### config.mk
export PLATFORM = asap7
export DESIGN_NAME = command_sequencer
export DESIGN_NICKNAME = d
export VERILOG_FILES = /design/src/rtl/alu_pkg.sv /design/src/rtl/cmd_store.sv /design/src/rtl/command_sequencer.sv
export SDC_FILE = /design/constraint.sdc
export NUM_CORES = 1
export LEC_CHECK = 0
export ABC_AREA = 1
export BUFFER_PORTS_ARGS = -buffer_cell BUFx4_ASAP7_75t_R
export CAP_MARGIN = 10
export CORE_ASPECT_RATIO = 0.9
export CORE_MARGIN = 0.5
export CORE_UTILIZATION = 40
export CORNER = TC
export CTS_CLUSTER_SIZE = 16
export DETAILED_ROUTE_END_ITERATION = 8
export SLEW_MARGIN = 20
export SYNTH_ARGS = -nofsm -noshare
export SYNTH_HDL_FRONTEND = slang
export SYNTH_SLANG_ARGS = --single-unit
export TNS_END_PERCENT = 1
### constraint.sdc
# times in ps, capacitances in fF
create_clock -name clk -period 401 [get_ports clk]
set_input_delay 20.05 -clock clk [delete_from_list [all_inputs] [get_ports clk]]
set_output_delay 20.05 -clock clk [all_outputs]
set_load 1 [all_outputs]
### src/rtl/alu_pkg.sv
// -----------------------------------------------------------------------------
// alu_pkg
// Shared definitions for the command sequencer.
//   CMD_W        default command word width
//   *_HI / *_LO  field bit positions: opcode [11:9], addr1 [8:6],
//                addr2 [5:3], addr3 [2:0]
//   opcode_e     legal opcodes (101 and 110 are not encoded here)
//   seq_state_e  sequencer FSM states
//   op_is_legal  classifies a 3-bit opcode as legal or illegal
// -----------------------------------------------------------------------------
package alu_pkg;

    localparam int CMD_W  = 12;
    localparam int OPC_W  = 3;

    localparam int OPC_HI = 11;
    localparam int OPC_LO = 9;
    localparam int A1_HI  = 8;
    localparam int A1_LO  = 6;
    localparam int A2_HI  = 5;
    localparam int A2_LO  = 3;
    localparam int A3_HI  = 2;
    localparam int A3_LO  = 0;

    typedef enum logic [2:0] {
        OP_ADD = 3'b000,
        OP_SUB = 3'b001,
        OP_AND = 3'b010,
        OP_OR  = 3'b011,
        OP_NOT = 3'b100,
        OP_NOP = 3'b111
    } opcode_e;

    typedef enum logic [1:0] {
        ST_IDLE   = 2'b00,
        ST_FETCH  = 2'b01,
        ST_ISSUE  = 2'b10,
        ST_FINISH = 2'b11
    } seq_state_e;

    // Only the six enumerated opcodes are issued; 101 and 110 are skipped.
    function automatic logic op_is_legal(input logic [OPC_W-1:0] op);
        logic legal;
        case (op)
            OP_ADD, OP_SUB, OP_AND, OP_OR, OP_NOT, OP_NOP: legal = 1'b1;
            default:                                       legal = 1'b0;
        endcase
        return legal;
    endfunction

endpackage

### src/rtl/cmd_store.sv
// -----------------------------------------------------------------------------
// cmd_store
// Program memory for the command sequencer: synchronous write, registered
// read with one cycle of latency. Contents have no reset so a program
// survives a sequencer reset.
//   clk    clock
//   we     write strobe
//   waddr  write slot
//   wdata  word to write
//   raddr  read slot (result appears after the next rising edge)
//   rdata  registered read data
// -----------------------------------------------------------------------------
module cmd_store #(
    parameter int DEPTH = 16,
    parameter int CMD_W = 12,
    localparam int AW   = $clog2(DEPTH)
) (
    input  logic             clk,
    input  logic             we,
    input  logic [AW-1:0]    waddr,
    input  logic [CMD_W-1:0] wdata,
    input  logic [AW-1:0]    raddr,
    output logic [CMD_W-1:0] rdata
);

    logic [CMD_W-1:0] mem_q [DEPTH];
    logic [CMD_W-1:0] rdata_q;

    // Storage array write port.
    always_ff @(posedge clk) begin
        if (we) begin
            mem_q[waddr] <= wdata;
        end
    end

    // Registered read; a write to the slot being read in the same edge is
    // forwarded so a start issued together with a load sees the new word.
    always_ff @(posedge clk) begin
        if (we && (waddr == raddr)) begin
            rdata_q <= wdata;
        end else begin
            rdata_q <= mem_q[raddr];
        end
    end

    assign rdata = rdata_q;

endmodule

### src/rtl/command_sequencer.sv
// -----------------------------------------------------------------------------
// command_sequencer
// Issues a stored program of command words to a downstream decoder over a
// valid/ready handshake, one command at most every two cycles.
//   clk, rst      clock, synchronous active-high reset
//   load_en/addr/data  program-slot write (honoured only while idle)
//   prog_len      number of slots to run, sampled on start, clamped to DEPTH
//   start         begin a run from slot 0 (honoured only while idle)
//   halt_req      early stop request
//   cmd_valid/cmd_ready/cmd  command handshake to the decoder
//   busy          high while a run is in progress
//   done          one-cycle pulse after a run ends
//   pc            slot currently presented or being evaluated
//   illegal_seen  sticky: an illegal opcode was skipped in this run
// -----------------------------------------------------------------------------
module command_sequencer #(
    parameter int DEPTH = 16,
    parameter int CMD_W = alu_pkg::CMD_W,
    localparam int AW   = $clog2(DEPTH)
) (
    input  logic             clk,
    input  logic             rst,
    input  logic             load_en,
    input  logic [AW-1:0]    load_addr,
    input  logic [CMD_W-1:0] load_data,
    input  logic [AW:0]      prog_len,
    input  logic             start,
    input  logic             halt_req,
    output logic             cmd_valid,
    input  logic             cmd_ready,
    output logic [CMD_W-1:0] cmd,
    output logic             busy,
    output logic             done,
    output logic [AW-1:0]    pc,
    output logic             illegal_seen
);

    import alu_pkg::*;

    localparam logic [AW:0]   DEPTH_CNT = (AW+1)'(DEPTH);
    localparam logic [AW-1:0] PC_MAX    = AW'(DEPTH - 1);

    seq_state_e state_q, state_d;

    logic [AW:0]      len_q, len_d;
    logic [AW-1:0]    pc_q, pc_d;
    logic             halt_pend_q, halt_pend_d;
    logic             illegal_q, illegal_d;
    logic [CMD_W-1:0] cmd_q, cmd_d;
    logic             cmd_valid_q, cmd_valid_d;
    logic             busy_q, busy_d;
    logic             done_q, done_d;

    logic             store_we_s;
    logic [CMD_W-1:0] rd_data_s;
    logic [AW:0]      len_clamp_s;
    logic [AW:0]      pc_cnt_next_s;
    logic [AW-1:0]    pc_inc_s;
    logic             last_s;
    logic [OPC_W-1:0] fetch_op_s;
    logic             fetch_legal_s;
    logic             handshake_s;

    assign store_we_s    = load_en && (state_q == ST_IDLE);
    assign len_clamp_s   = (prog_len > DEPTH_CNT) ? DEPTH_CNT : prog_len;
    // Slot count after the current one, one bit wider so a full-depth run
    // can be recognised without pc wrapping.
    assign pc_cnt_next_s = {1'b0, pc_q} + {{AW{1'b0}}, 1'b1};
    assign last_s        = (pc_cnt_next_s == len_q);
    assign pc_inc_s      = (pc_q == PC_MAX) ? pc_q : (pc_q + AW'(1));
    assign fetch_op_s    = rd_data_s[CMD_W-1 -: OPC_W];
    assign fetch_legal_s = op_is_legal(fetch_op_s);
    assign handshake_s   = (state_q == ST_ISSUE) && cmd_valid_q && cmd_ready;

    // The read address follows the next pc, so the word for a slot is
    // already in the read register during the FETCH cycle that evaluates it.
    cmd_store #(
        .DEPTH (DEPTH),
        .CMD_W (CMD_W)
    ) u_store (
        .clk   (clk),
        .we    (store_we_s),
        .waddr (load_addr),
        .wdata (load_data),
        .raddr (pc_d),
        .rdata (rd_data_s)
    );

    // FSM state register.
    always_ff @(posedge clk) begin
        if (rst) begin
            state_q <= ST_IDLE;
        end else begin
            state_q <= state_d;
        end
    end

    // FSM next-state logic.
    always_comb begin
        state_d = state_q;
        case (state_q)
            ST_IDLE: begin
                if (start) begin
                    state_d = (len_clamp_s == {(AW+1){1'b0}}) ? ST_FINISH : ST_FETCH;
                end else begin
                    state_d = ST_IDLE;
                end
            end
            ST_FETCH: begin
                if (halt_req) begin
                    state_d = ST_FINISH;
                end else if (fetch_legal_s) begin
                    state_d = ST_ISSUE;
                end else if (last_s) begin
                    state_d = ST_FINISH;
                end else begin
                    state_d = ST_FETCH;
                end
            end
            ST_ISSUE: begin
                // A halt seen while waiting is held until the handshake.
                if (handshake_s) begin
                    state_d = (last_s || halt_pend_q || halt_req) ? ST_FINISH : ST_FETCH;
                end else begin
                    state_d = ST_ISSUE;
                end
            end
            ST_FINISH: begin
                state_d = ST_IDLE;
            end
            default: begin
                state_d = ST_IDLE;
            end
        endcase
    end

    // Output and datapath next values.
    always_comb begin
        pc_d        = pc_q;
        len_d       = len_q;
        illegal_d   = illegal_q;
        halt_pend_d = halt_pend_q;
        cmd_d       = cmd_q;
        cmd_valid_d = (state_d == ST_ISSUE);
        busy_d      = (state_d != ST_IDLE);
        // done is registered off the FINISH state, so it follows it by a cycle.
        done_d      = (state_q == ST_FINISH);
        case (state_q)
            ST_IDLE: begin
                if (start) begin
                    len_d       = len_clamp_s;
                    pc_d        = {AW{1'b0}};
                    illegal_d   = 1'b0;
                    halt_pend_d = 1'b0;
                end else begin
                    len_d = len_q;
                end
            end
            ST_FETCH: begin
                if (halt_req) begin
                    pc_d = pc_q;
                end else if (fetch_legal_s) begin
                    cmd_d = rd_data_s;
                end else begin
                    illegal_d = 1'b1;
                    pc_d      = pc_inc_s;
                end
            end
            ST_ISSUE: begin
                if (halt_req) begin
                    halt_pend_d = 1'b1;
                end else begin
                    halt_pend_d = halt_pend_q;
                end
                if (handshake_s) begin
                    pc_d = pc_inc_s;
                end else begin
                    pc_d = pc_q;
                end
            end
            ST_FINISH: begin
                halt_pend_d = 1'b0;
            end
            default: begin
                pc_d = pc_q;
            end
        endcase
    end

    // Output and datapath registers; program memory is not touched by reset.
    always_ff @(posedge clk) begin
        if (rst) begin
            len_q       <= {(AW+1){1'b0}};
            pc_q        <= {AW{1'b0}};
            halt_pend_q <= 1'b0;
            illegal_q   <= 1'b0;
            cmd_q       <= {CMD_W{1'b0}};
            cmd_valid_q <= 1'b0;
            busy_q      <= 1'b0;
            done_q      <= 1'b0;
        end else begin
            len_q       <= len_d;
            pc_q        <= pc_d;
            halt_pend_q <= halt_pend_d;
            illegal_q   <= illegal_d;
            cmd_q       <= cmd_d;
            cmd_valid_q <= cmd_valid_d;
            busy_q      <= busy_d;
            done_q      <= done_d;
        end
    end

    assign cmd_valid    = cmd_valid_q;
    assign cmd          = cmd_q;
    assign busy         = busy_q;
    assign done         = done_q;
    assign pc           = pc_q;
    assign illegal_seen = illegal_q;

endmodule

### Yosys cells after proc, flatten, opt, wreduce, memory -nomap -nowiden

Memory sizes are Yosys's and may differ from the RTL's. A register that Yosys moved wholly into a read port is not among the register bits.
Cells that the tools add are included.
W data, S select, Z words.

* latch bits: 0
* flip-flop bits (word level): 28
* bits in writable memories: 192
* memories kept: 1
* output and inout port bits: 20
* input port bits: 27
* bits in read-only memories: 0

* div/mod/pow operators: 0
* $lt $le $gt $ge: 1
* bitwise operators: 1
* shifts and indexed selects: 0
* multiply operators: 0
* add/subtract/negate cells: 2
* mux-type cells: 24
* equal/unequal tests: 15
* reductions and logical operators: 16

Memory list
* u_store.mem_q: depth 16, width 12, rd ports 1, clocked after memory_dff 1, wr ports 1, RTL line cmd_store.sv:26 `logic [CMD_W-1:0] mem_q [DEPTH];`

Operator list (number)
* $mux W4: 5
* $mux W2: 7
* $pmux W4 S3: 1
* $ne A2 B2 Y1 const B: 4
* $pmux W2 S4: 1
* $mux W1: 7
* $eq A2 B2 Y1 const B: 3
* $eq A3 B2 Y1 const B: 2
* $eq A3 B3 Y1 const B: 2
* $reduce_and A3 Y1: 2
* $reduce_or A6 Y1: 1
* $add A4 B1 Y5 const B: 1
* $eq A5 B5 Y1: 1
* $gt A5 B5 Y1 const B: 1
* $logic_not A5 Y1: 1
* $mux W5: 1
* $add A4 B1 Y4 const B: 1
* $eq A4 B4 Y1 const B: 1
* $reduce_and A4 Y1: 1
* $reduce_bool A2 Y1: 2
* $eq A3 B1 Y1 const B: 1
* $logic_and A1 B1 Y1: 3
* $logic_not A3 Y1: 1
* $pmux W1 S3: 1
* 7 further kinds: 8

### Longest topological paths before layout

Gate-level depths: netlist of the first run.

* depth after elaboration: 8
* mapped depth: 14

### Modules after synthesis

A second synthesis of the first run with hierarchy kept.

* cell total of the unflattened synthesis: 1233
* area, all modules: 163.660 µm²

Modules (own cells, without submodules)
* cmd_store: area each 140.653 µm², times used 1, cells each 1048, seq. area each 57.154 µm²
* command_sequencer: area each 23.007 µm², times used 1, cells each 185, seq. area each 8.165 µm²

### Least setup slack after synthesis of the first run

OpenSTA, ideal clock, no wires.

* path type: register -> register
* start: register with a tool-made name
* end: register cmd_q[3], in the netlist cmd[3]
* setup slack: 75.3 ps
* library setup time: 18.7 ps
* arrival: 307.0 ps
* stages on the path, launching flop included: 13
* path buffers: 2
* required time: 382.3 ps
* path through: DFFHQNx1 INVx3 BUFx3 AOI211x1 NOR2x1 NOR2x1 NOR2x1 AOI21x1 NAND2x2 NAND2x2 BUFx6f AO21x2 NOR2x2

RTL lines
* end signal: assignment: RTL line command_sequencer.sv:197 `cmd_q <= {CMD_W{1'b0}};`
* end signal: assignment: RTL line command_sequencer.sv:206 `cmd_q <= cmd_d;`
* end: declaration: RTL line command_sequencer.sv:49 `logic [CMD_W-1:0] cmd_q, cmd_d;`

==> results of run 1 <==
final cells by class:
class                           count  area [µm²]  area share, %
Sequential cell                   224        65.4           39.3
Clock buffer                       46        6.50           3.91
Tap cell                          136        3.97           2.38
Inverter                           65        2.97           1.79
Timing Repair Buffer              123        11.1           6.65
Clock inverter                      1       0.117         0.0701
Multi-Input combinational cell    824        76.4           45.9
worst paths after layout:
check / from / end / slack (ps)
setup reg to reg: flop / cmd[9] / 2
hold / removal: load_data[7] / u_store.mem_q[4][7] / 6
hold reg to reg: cmd[8] / cmd[8] / 71
setup / recovery: flop / cmd[9] / 2
state kept, by name (all words and copies together), names as in the netlist, named ones only:
| signal | cells |
|---|---|
| busy | 1 |
| cmd | 12 |
| cmd_valid | 1 |
| done | 1 |
| halt_pend_q | 1 |
| illegal_seen | 1 |
| len_q | 5 |
| pc | 4 |
| state_q | 2 |
| u_store.mem_q | 192 |
stage by stage:
stage | utilization (%) | power [mW]
finish | 44.0 | 2.82
floorplan | - | 2.21
CTS | 44.0 | 2.83
global placement | 41.3 | 2.29
global route | 44.0 | 2.92
detailed placement | 41.3 | 2.30
Yosys cell counts (all sizes together):
cell    count  area [µm²]
OR2         1      0.0875
OA211       2       0.233
OAI21      32        3.73
AO22        4       0.525
INV        65        2.97
NOR3        1       0.160
OR3         1      0.0875
XOR2        4       0.642
NAND3       1       0.160
NAND2      37        3.47
AOI211      3       0.525
AND4        4       0.408
AOI21      44        5.13
AOI22       1       0.146
OA21       10        1.02
OA22        3       0.437
DFFHQN    224        65.3
AO21      394        34.5
AND3       30        2.62
NOR2      221        19.6
BUF       107        8.86
AND2       27        2.36
OR5         1       0.117
OAI22       2       0.292
metal layers:
| metal | track usage (%) | vias up |
|---|---|---|
| M1 | - | 4148 |
| M2 | 23.4 | 5729 |
| M3 | 16.6 | 394 |
| M4 | 1.95 | 76 |
| M5 | 1.40 | 0 |
| M6 | 0 | 0 |
| M7 | 0 | - |
worst max-delay path: cells and delay by family, from the launching register on:
family,cells,cell delay [ps]
buf+inv,1,41
flops,1,75
simple gates,6,164
compound gates,3,75
power groups by stage:
stage / clock (mW) / combinational (mW) / sequential [mW]
after floorplan: 0 / 0.903 / 1.30
after global placement: 0 / 0.964 / 1.33
after detailed placement: 0 / 0.971 / 1.33
after CTS: 0.539 / 0.983 / 1.31
after global routing: 0.562 / 1.04 / 1.32
final: 0.533 / 0.985 / 1.31
kinds of logic after synthesis:
family | Yosys count
XOR/XNOR | 4
flip-flops | 224
AO/OA/AOI/OAI | 495
AND/OR/NAND/NOR | 324
buffers and inverters | 172
what timing repair did:
item / in CTS / in global routing
hold buffers: 46 / 1
hold endpoints to repair: 223 / 1
resized for setup: 0 / 2
setup endpoints to repair: 0 / 13
==> flow_summary.toml, run 1 <==
[floorplanning]
placement_rows = 68
die_width_um = 21.6
dieArea_um2 = 424
die_h_um = 19.6
floorplan.core_area_um2 = 378
top_level_ports = 47
initial_utilization_pct = 40.6

[power]
maximum_vdd_drop_mv = 4.21
power.internal_mw = 1.96
clockPowerShare_pct = 18.9
net-switching-power_mw = 0.866
total_leakage_power_nw = 141
power_switching_share_pct = 30.7
pwr-share-seq_pct = 46.2
power.density_cell_area_nw_per_um2 = 17000
pwr-share-comb_pct = 34.9

[route]
amount_of_wire_on_m3_after_detailed_routing_um = 1400
drt_iter0_drcs = 260
detailroute.wirelength.m4_um = 217
m2_routed_wirelength_after_detailed_routing_um = 1420
route.detailed.drc = 0
detail_route.vias_per_cell = 7.29
detail-route-antenna-nets = 0
detail_route.first_pass.iterations = 4
top_layer_used = "M5"
vias = 10300
route.detailed.wl_per_inst_um = 2.19
wirelength_um = 3110

[finish]
layout.cells.most_common_list = "AO21x1_ASAP7_75t_R (390), DFFHQNx1_ASAP7_75t_R (222), NOR2x1_ASAP7_75t_R (217)"
fillCellCount = 1910
area_growth_syn_to_layout_pct = 8.46
mostFrequentLayoutCell = "AO21x1_ASAP7_75t_R"
num_antenna_cells = 0
stdcell_count = 1419
finish.net_count = 1292
final_area_um2 = 166
ratio_of_cells_with_drive_above_1_in_the_final_layout_pct = 18.3

[sta]
post-route-period-util_pct = 99.5
timing_hold_violations_final = 0
tightestPinTransition_ps = 124
report.final.setup_viol = 0
slew_viol_final = 0
clock.fmax_ghz = 2.51
hold_ws_ps = 5.57
layout_setup_ws_ps = 1.94
tns_ps = 0
maxSlewHeadroom_pct = 61.3
worst_clock_skew_ps = 8.98
unrepaired_setup_endpoints_after_global_routing = "yes"
timing.final.crit_period_ps = 399

[critical_path]
worstPathMaxFanout = 66
critical-path-top-cell-by-count = "NOR2x1_ASAP7_75t_R"
crit_path_top_delay_cell = "DFFHQNx3_ASAP7_75t_R"
worstPathRequired_ps = 488
max_stage_delay_ps = 75
crit_path_cell_trace = "BUFx10 > AND2x2 > AOI211x1 > NOR2x1 > NOR2x1 > NOR2x1 > AOI21x1 > NAND2x2 > NAND2x2 > OA21x2"
cp.arrival_ps = 486
number_of_cells_traversed_by_the_worst_register_to_register_path = 10
timing_worst_setup_path_type = "reg -> reg"
start_kind = "flop"
worstSetupEndpointType = "flop"

[cts]
clkLatencyLatePin_ps = 102
cts.sinks = 224
cts_made_buffers = 27
cts.path.max_buffers = 3
post_cts.repair.setup_buffers = 0
cts_tree = "built"
htreeDepth = 1
clk_pin_slew_ps = 16
cts_root_buffer = "BUFx4_ASAP7_75t_R"

[global_routing]
wire_length_of_the_first_global_routing_pass_um = 4820
pin_count_of_the_biggest_net_entering_global_routing = 67
grt_usage_pct = 8.83
grt_remaining_overflow = 0
first_global_vias = 9403

[synthesis]
combinational_family_with_the_most_area_after_synthesis = "compound AO/OA/AOI/OAI gates"
synthSimpleGateAreaFrac_pct = 18.9
synthCells = 1219
mapped_area_um2 = 153
synth_xor_xnor_area_share_pct = 0.418
ys_seq_elements = 224
post_synth_fa_ha_maj_area_fraction_pct = 0
ys_warn_count = 1
synth_seq_area_share_pct = 42.6
synth.distinct_cells = 34
synth.avg_cell_area_um2 = 0.126
share_of_the_synthesized_area_in_compound_gates_ao_oa_aoi_oai_pct = 30.4
synth_nets = 1246

[placement]
port_buffers = 46
place_area_um2 = 156
dp_slack_ps = 6.28
hpwl_um = 1900
gp_routability_congestion = 0.528
dp_cells = 1324

[run]
cap_viol_max_count = 0

[outcome]
run_status = "complete, no violations"

[hold_path]
holdCritPathClass = "in -> reg"
hold-path-cell-count = 4
Note: power is estimated with default switching activity, not from simulation.
==> run 2, diff against run 1 <==
--- a/config.mk
+++ b/config.mk
@@ -6,7 +6,6 @@
 export NUM_CORES = 1
 export LEC_CHECK = 0
 export ABC_AREA = 1
-export BUFFER_PORTS_ARGS = -buffer_cell BUFx4_ASAP7_75t_R
 export CAP_MARGIN = 10
 export CORE_ASPECT_RATIO = 0.9
 export CORE_MARGIN = 0.5
@@ -14,6 +13,7 @@
 export CORNER = TC
 export CTS_CLUSTER_SIZE = 16
 export DETAILED_ROUTE_END_ITERATION = 8
+export DONT_BUFFER_PORTS = 1
 export SLEW_MARGIN = 20
 export SYNTH_ARGS = -nofsm -noshare
 export SYNTH_HDL_FRONTEND = slang
==> run 2 against run 1 <==
Against the previous run:
- clock skew down 2.0 ps
- combinational power grew 4%
- first-iteration DRC count decreased by 1.9%
- sequential share of layout area shrank 0.23 points
==> flow_summary.toml, run 2 (synthesis gave the netlist of run 1 again) <==
[route]
wirelength_um = 3160
amount_of_wire_on_m3_after_detailed_routing_um = 1430
detail_route.first_pass.iterations = 4
detail-route-antenna-nets = 0
route.detailed.wl_per_inst_um = 2.18
detail_route.vias_per_cell = 7.15
drt_iter0_drcs = 255
m2_routed_wirelength_after_detailed_routing_um = 1460
detailroute.wirelength.m4_um = 197
vias = 10400
route.detailed.drc = 0

[global_routing]
grt_usage_pct = 8.91
grt_remaining_overflow = 0
wire_length_of_the_first_global_routing_pass_um = 4880
pin_count_of_the_biggest_net_entering_global_routing = 73
first_global_vias = 9510

[sta]
timing_hold_violations_final = 0
worst_clock_skew_ps = 7.01
tns_ps = 0
report.final.setup_viol = 0
tightestPinTransition_ps = 160
post-route-period-util_pct = 99.5
clock.fmax_ghz = 2.51
unrepaired_setup_endpoints_after_global_routing = "no"
maxSlewHeadroom_pct = 49.9
slew_viol_final = 0
timing.final.crit_period_ps = 399

[finish]
fillCellCount = 1883
ratio_of_cells_with_drive_above_1_in_the_final_layout_pct = 20.4
num_antenna_cells = 0
finish.net_count = 1320
layout.cells.most_common_list = "AO21x1_ASAP7_75t_R (390), DFFHQNx1_ASAP7_75t_R (222), NOR2x1_ASAP7_75t_R (216)"
mostFrequentLayoutCell = "AO21x1_ASAP7_75t_R"
final_area_um2 = 167
largest-register = "u_store.mem_q"
largest_register_ffs = 192
area_growth_syn_to_layout_pct = 9.10

[critical_path]
cp.arrival_ps = 482
critical-path-top-cell-by-count = "NAND2x2_ASAP7_75t_R"
timing_worst_setup_path_type = "reg -> reg"
worstSetupEndpointType = "flop"
crit_path_cell_trace = "BUFx12f > AND2x4 > INVx1 > AOI21x1 > AOI21x1 > NAND2x1 > NAND2x2 > NAND2x2 > NAND2x2 > NAND2x2 > AOI21x1 > OA21x2"
crit_path_top_delay_cell = "DFFHQNx3_ASAP7_75t_R"
worstPathRequired_ps = 484
worstPathMaxFanout = 72
max_stage_delay_ps = 78
start_kind = "flop"

[cts]
clkLatencyLatePin_ps = 99
cts_root_buffer = "BUFx4_ASAP7_75t_R"
cts_made_buffers = 26
cts.sinks = 224
cts_tree = "built"
cts.path.max_buffers = 3
clk_pin_slew_ps = 16
htreeDepth = 1

[hold_path]
holdCritPathClass = "in -> reg"

[run]
cap_viol_max_count = 0

[floorplanning]
die_width_um = 21.6
dieArea_um2 = 424
floorplan.core_area_um2 = 378
die_h_um = 19.6
initial_utilization_pct = 40.6
placement_rows = 68
top_level_ports = 47

[placement]
port_buffers = 0
gp_routability_congestion = 0.534
hpwl_um = 1860
place_area_um2 = 151

[power]
maximum_vdd_drop_mv = 4.69
total_leakage_power_nw = 139
power.density_cell_area_nw_per_um2 = 17000

[outcome]
run_status = "complete, no violations"
==> run 2: area by class of cell <==
class                           count  area, µm²  area share (%)
Multi-Input combinational cell    827       77.1            46.0
Timing Repair Buffer              149       11.7            7.00
Inverter                           65       2.97            1.78
Clock buffer                       46       6.20            3.70
Clock inverter                      1     0.0729          0.0436
Tap cell                          136       3.97            2.37
Sequential cell                   224       65.4            39.1
==> run 2: worst paths after layout <==
path	start	endpoint	slack [ps]	cells after the start
setup / recovery	flop	cmd[5]	2	12
hold / removal	load_addr[1]	u_store.mem_q[11][1]	4	4
setup reg to reg	flop	cmd[5]	2	12
hold reg to reg	cmd[0]	cmd[0]	69	2
==> run 2: worst max-delay path: cells and delay by family (launching register included) <==
kind,cells,cell delay [ps]
AO/OA/AOI/OAI,4,72
buffers and inverters,2,42
flip-flops,1,78
AND/OR/NAND/NOR,6,155
==> run 2: power breakdown <==
group	internal (mW)	switching [mW]	total [mW]	leakage [nW]
Sequential	1.12	0.185	1.30	51.4
Clock	0.278	0.233	0.511	7.97
Combinational	0.560	0.465	1.02	80.0
Total	1.96	0.883	2.84	139
==> run 2: per-stage QoR <==
step / total power [mW] / utilization [%] / hold slack [ps] / std cells / setup WS [ps]
CTS: 2.82 / 44.0 / 0.412 / 1442 / 4.82
detailed placement: 2.26 / 40.1 / 19.7 / 1275 / 1.66
finish: 2.84 / 44.3 / 3.77 / 1448 / 2.07
global route: 2.94 / 44.3 / 0.577 / 1448 / 0.945
global placement: 2.26 / 40.1 / 19.5 / 1275 / 3.48
floorplan: 2.21 / - / 28.2 / 1219 / 75.3
==> run 2: what timing repair did <==
action | CTS | global route
setup endpoints to repair | 0 | 16
hold buffers | 120 | 2
setup buffers | 0 | 0
gates resized for setup | 0 | 9
hold endpoints to repair | 224 | 2
==> run 2: routing by layer <==
layer | part of all wire (%) | vias up | GRT usage (%)
M7 | 0 | - | 0
M6 | 0 | 0 | 0
M5 | 2.1 | 0 | 1.26
M4 | 6.2 | 69 | 1.62
M3 | 45 | 370 | 16.8
M2 | 46 | 5710 | 23.9
M1 | - | 4208 | -
==> run 3, diff against run 2 <==
--- a/config.mk
+++ b/config.mk
@@ -14,7 +14,7 @@
 export CTS_CLUSTER_SIZE = 16
 export DETAILED_ROUTE_END_ITERATION = 8
 export DONT_BUFFER_PORTS = 1
-export SLEW_MARGIN = 20
+export PLACE_DENSITY = 0.54
 export SYNTH_ARGS = -nofsm -noshare
 export SYNTH_HDL_FRONTEND = slang
 export SYNTH_SLANG_ARGS = --single-unit
==> run 3 against run 2 <==
Against the previous run:
- wire length rose by 5.0%
- clock skew decreased by 0.40 ps
- clock-buffer cell count is 7 lower
- non-clock buffer count grew 11
- critical path type unchanged
- largest cell class unchanged
- setup slack lost 0.44 ps
- register-to-register slack is essentially flat
- hold slack better by 3.4 ps
- sequential share of layout area rose by 0.10 points
- global-route usage increased by 0.55 points
- cell count unchanged
- utilization is 0.12 points lower
==> flow_summary.toml, run 3 (synthesis gave the netlist of run 1 again) <==
[cts]
cts.sinks = 224
clkLatencyLatePin_ps = 100
cts_root_buffer = "BUFx4_ASAP7_75t_R"
htreeDepth = 1
clk_pin_slew_ps = 16
cts_tree = "built"
cts.path.max_buffers = 3
cts_made_buffers = 27

[hold_path]
hold-path-cell-count = 4
holdCritStartpoint = "load_addr[2]"
worst_hold_path.endpoint = "u_store.mem_q[13][1]"
holdCritPathClass = "in -> reg"

[route]
vias = 10300
detail_route.vias_per_cell = 7.12
detail_route.first_pass.iterations = 3
m2_routed_wirelength_after_detailed_routing_um = 1530
route.detailed.wl_per_inst_um = 2.29
drt_iter0_drcs = 185
route.detailed.drc = 0
wirelength_um = 3320
amount_of_wire_on_m3_after_detailed_routing_um = 1540
detail-route-antenna-nets = 0
detailroute.wirelength.m4_um = 165

[power]
maximum_vdd_drop_mv = 4.66
power.density_cell_area_nw_per_um2 = 16800
fin_total_pwr_mw = 2.80
total_leakage_power_nw = 140

[critical_path]
worstSetupEndpointType = "flop"
cp.arrival_ps = 484
max_stage_delay_ps = 75
crit_path_top_delay_cell = "DFFHQNx3_ASAP7_75t_R"
critical_path.n_buffers_inverters = 1
crit_path_cell_trace = "BUFx6f > AND2x2 > AOI211x1 > NOR2x1 > NOR2x1 > NOR2x1 > AOI21x1 > NAND2x2 > NAND2x2 > OA21x2"
worstPathRequired_ps = 486
rrSetupSlack_ps = 2
start_kind = "flop"
worstPathMaxFanout = 47
timing_worst_setup_path_type = "reg -> reg"
critical-path-top-cell-by-count = "NOR2x1_ASAP7_75t_R"
critical_path.reg2reg.endpoint = "cmd[7]"
delay_heaviest_family_cp = "simple AND/OR/NAND/NOR gates"
number_of_cells_traversed_by_the_worst_register_to_register_path = 10

[sta]
clock.fmax_ghz = 2.50
worst_clock_skew_ps = 6.62
slew_viol_final = 0
post-route-period-util_pct = 99.6
maxSlewHeadroom_pct = 42.8
report.final.setup_viol = 0
timing_hold_violations_final = 0
timing.final.crit_period_ps = 399
unrepaired_setup_endpoints_after_global_routing = "yes"
tightestPinTransition_ps = 183

[global_routing]
wire_length_of_the_first_global_routing_pass_um = 5080
grt_usage_pct = 9.46
pin_count_of_the_biggest_net_entering_global_routing = 58
first_global_vias = 9488
grt_remaining_overflow = 0

[placement]
gp_routability_congestion = 0.538
hpwl_um = 2020
port_buffers = 0
dp_cells = 1283

[outcome]
run_status = "complete, no violations"

[finish]
largest_register_ffs = 192
num_antenna_cells = 0
finish.net_count = 1328
final_util_pct = 44.2
largest-register = "u_store.mem_q"
area_growth_syn_to_layout_pct = 8.81
stdcell_count = 1448
layout.cells.most_common_list = "AO21x1_ASAP7_75t_R (390), DFFHQNx1_ASAP7_75t_R (222), NOR2x1_ASAP7_75t_R (217)"
mostFrequentLayoutCell = "AO21x1_ASAP7_75t_R"
ratio_of_cells_with_drive_above_1_in_the_final_layout_pct = 20.1
fillCellCount = 1933

[floorplanning]
initial_utilization_pct = 40.6
dieArea_um2 = 424
placement_rows = 68
top_level_ports = 47
die_width_um = 21.6
floorplan.core_area_um2 = 378
die_h_um = 19.6

[run]
cap_viol_max_count = 0
-- run 3: layout make-up --
cell class / count / area (µm²) / area share [%]
Inverter: 65 / 2.97 / 1.78
Multi-Input combinational cell: 823 / 76.3 / 45.7
Timing Repair Buffer: 160 / 12.7 / 7.61
Clock inverter: 1 / 0.0729 / 0.0437
Sequential cell: 224 / 65.4 / 39.2
Clock buffer: 39 / 5.60 / 3.35
Tap cell: 136 / 3.97 / 2.38
-- run 3: metrics by stage --
step                      setup TNS [ps]  worst slack (ps)  area, µm²  hold WS [ps]
after floorplan                        0              75.3        153          28.2
after global placement                 0              10.5        152          21.0
after detailed placement               0              7.69        152          21.0
after CTS                              0              6.34        167         0.552
after global routing               -89.8             -11.2        167          2.05
final                                  0              1.63        167          7.20
-- run 3: per-layer routing --
layer | share of wire (%) | GRT usage, % | vias up
M3 | 46 | 18.2 | 327
M2 | 46 | 24.7 | 5686
M5 | 2.5 | 1.57 | 0
M4 | 5.0 | 1.72 | 83
M7 | 0 | 0 | -
M6 | 0 | 0 | 0
M1 | - | - | 4212
-- run 3: worst max-delay path by stage --
stage / start / to / slack (ps) / cells past startpoint
4_1_cts: flop / cmd[7] / 6 / 10
3_3_place_gp: flop / cmd[6] / 11 / 12
2_1_floorplan: flop / cmd[3] / 75 / 12
5_1_grt: flop / cmd[7] / -11 / 10
6_report: flop / cmd[7] / 2 / 10
3_5_place_dp: flop / cmd[5] / 8 / 10
-- run 3: power breakdown --
group	switching (mW)	internal (mW)	leakage, nW
registers	0.183	1.12	51.4
logic	0.454	0.557	81.1
clock network	0.226	0.257	7.36
-- run 3: timing repair --
item	4_1_cts	5_1_grt
endpoints found under the setup margin	0	11
gates resized for setup	0	0
hold endpoints to repair	224	14
setup buffers	0	0
hold buffers	123	2
-- run 3: worst reg2reg max path: cells and delay by family, from the launching register on --
kind                   cells  stage delay (ps)
flip-flops                 1               75
AO/OA/AOI/OAI              3               91
AND/OR/NAND/NOR            6              175
buffers and inverters      1               44
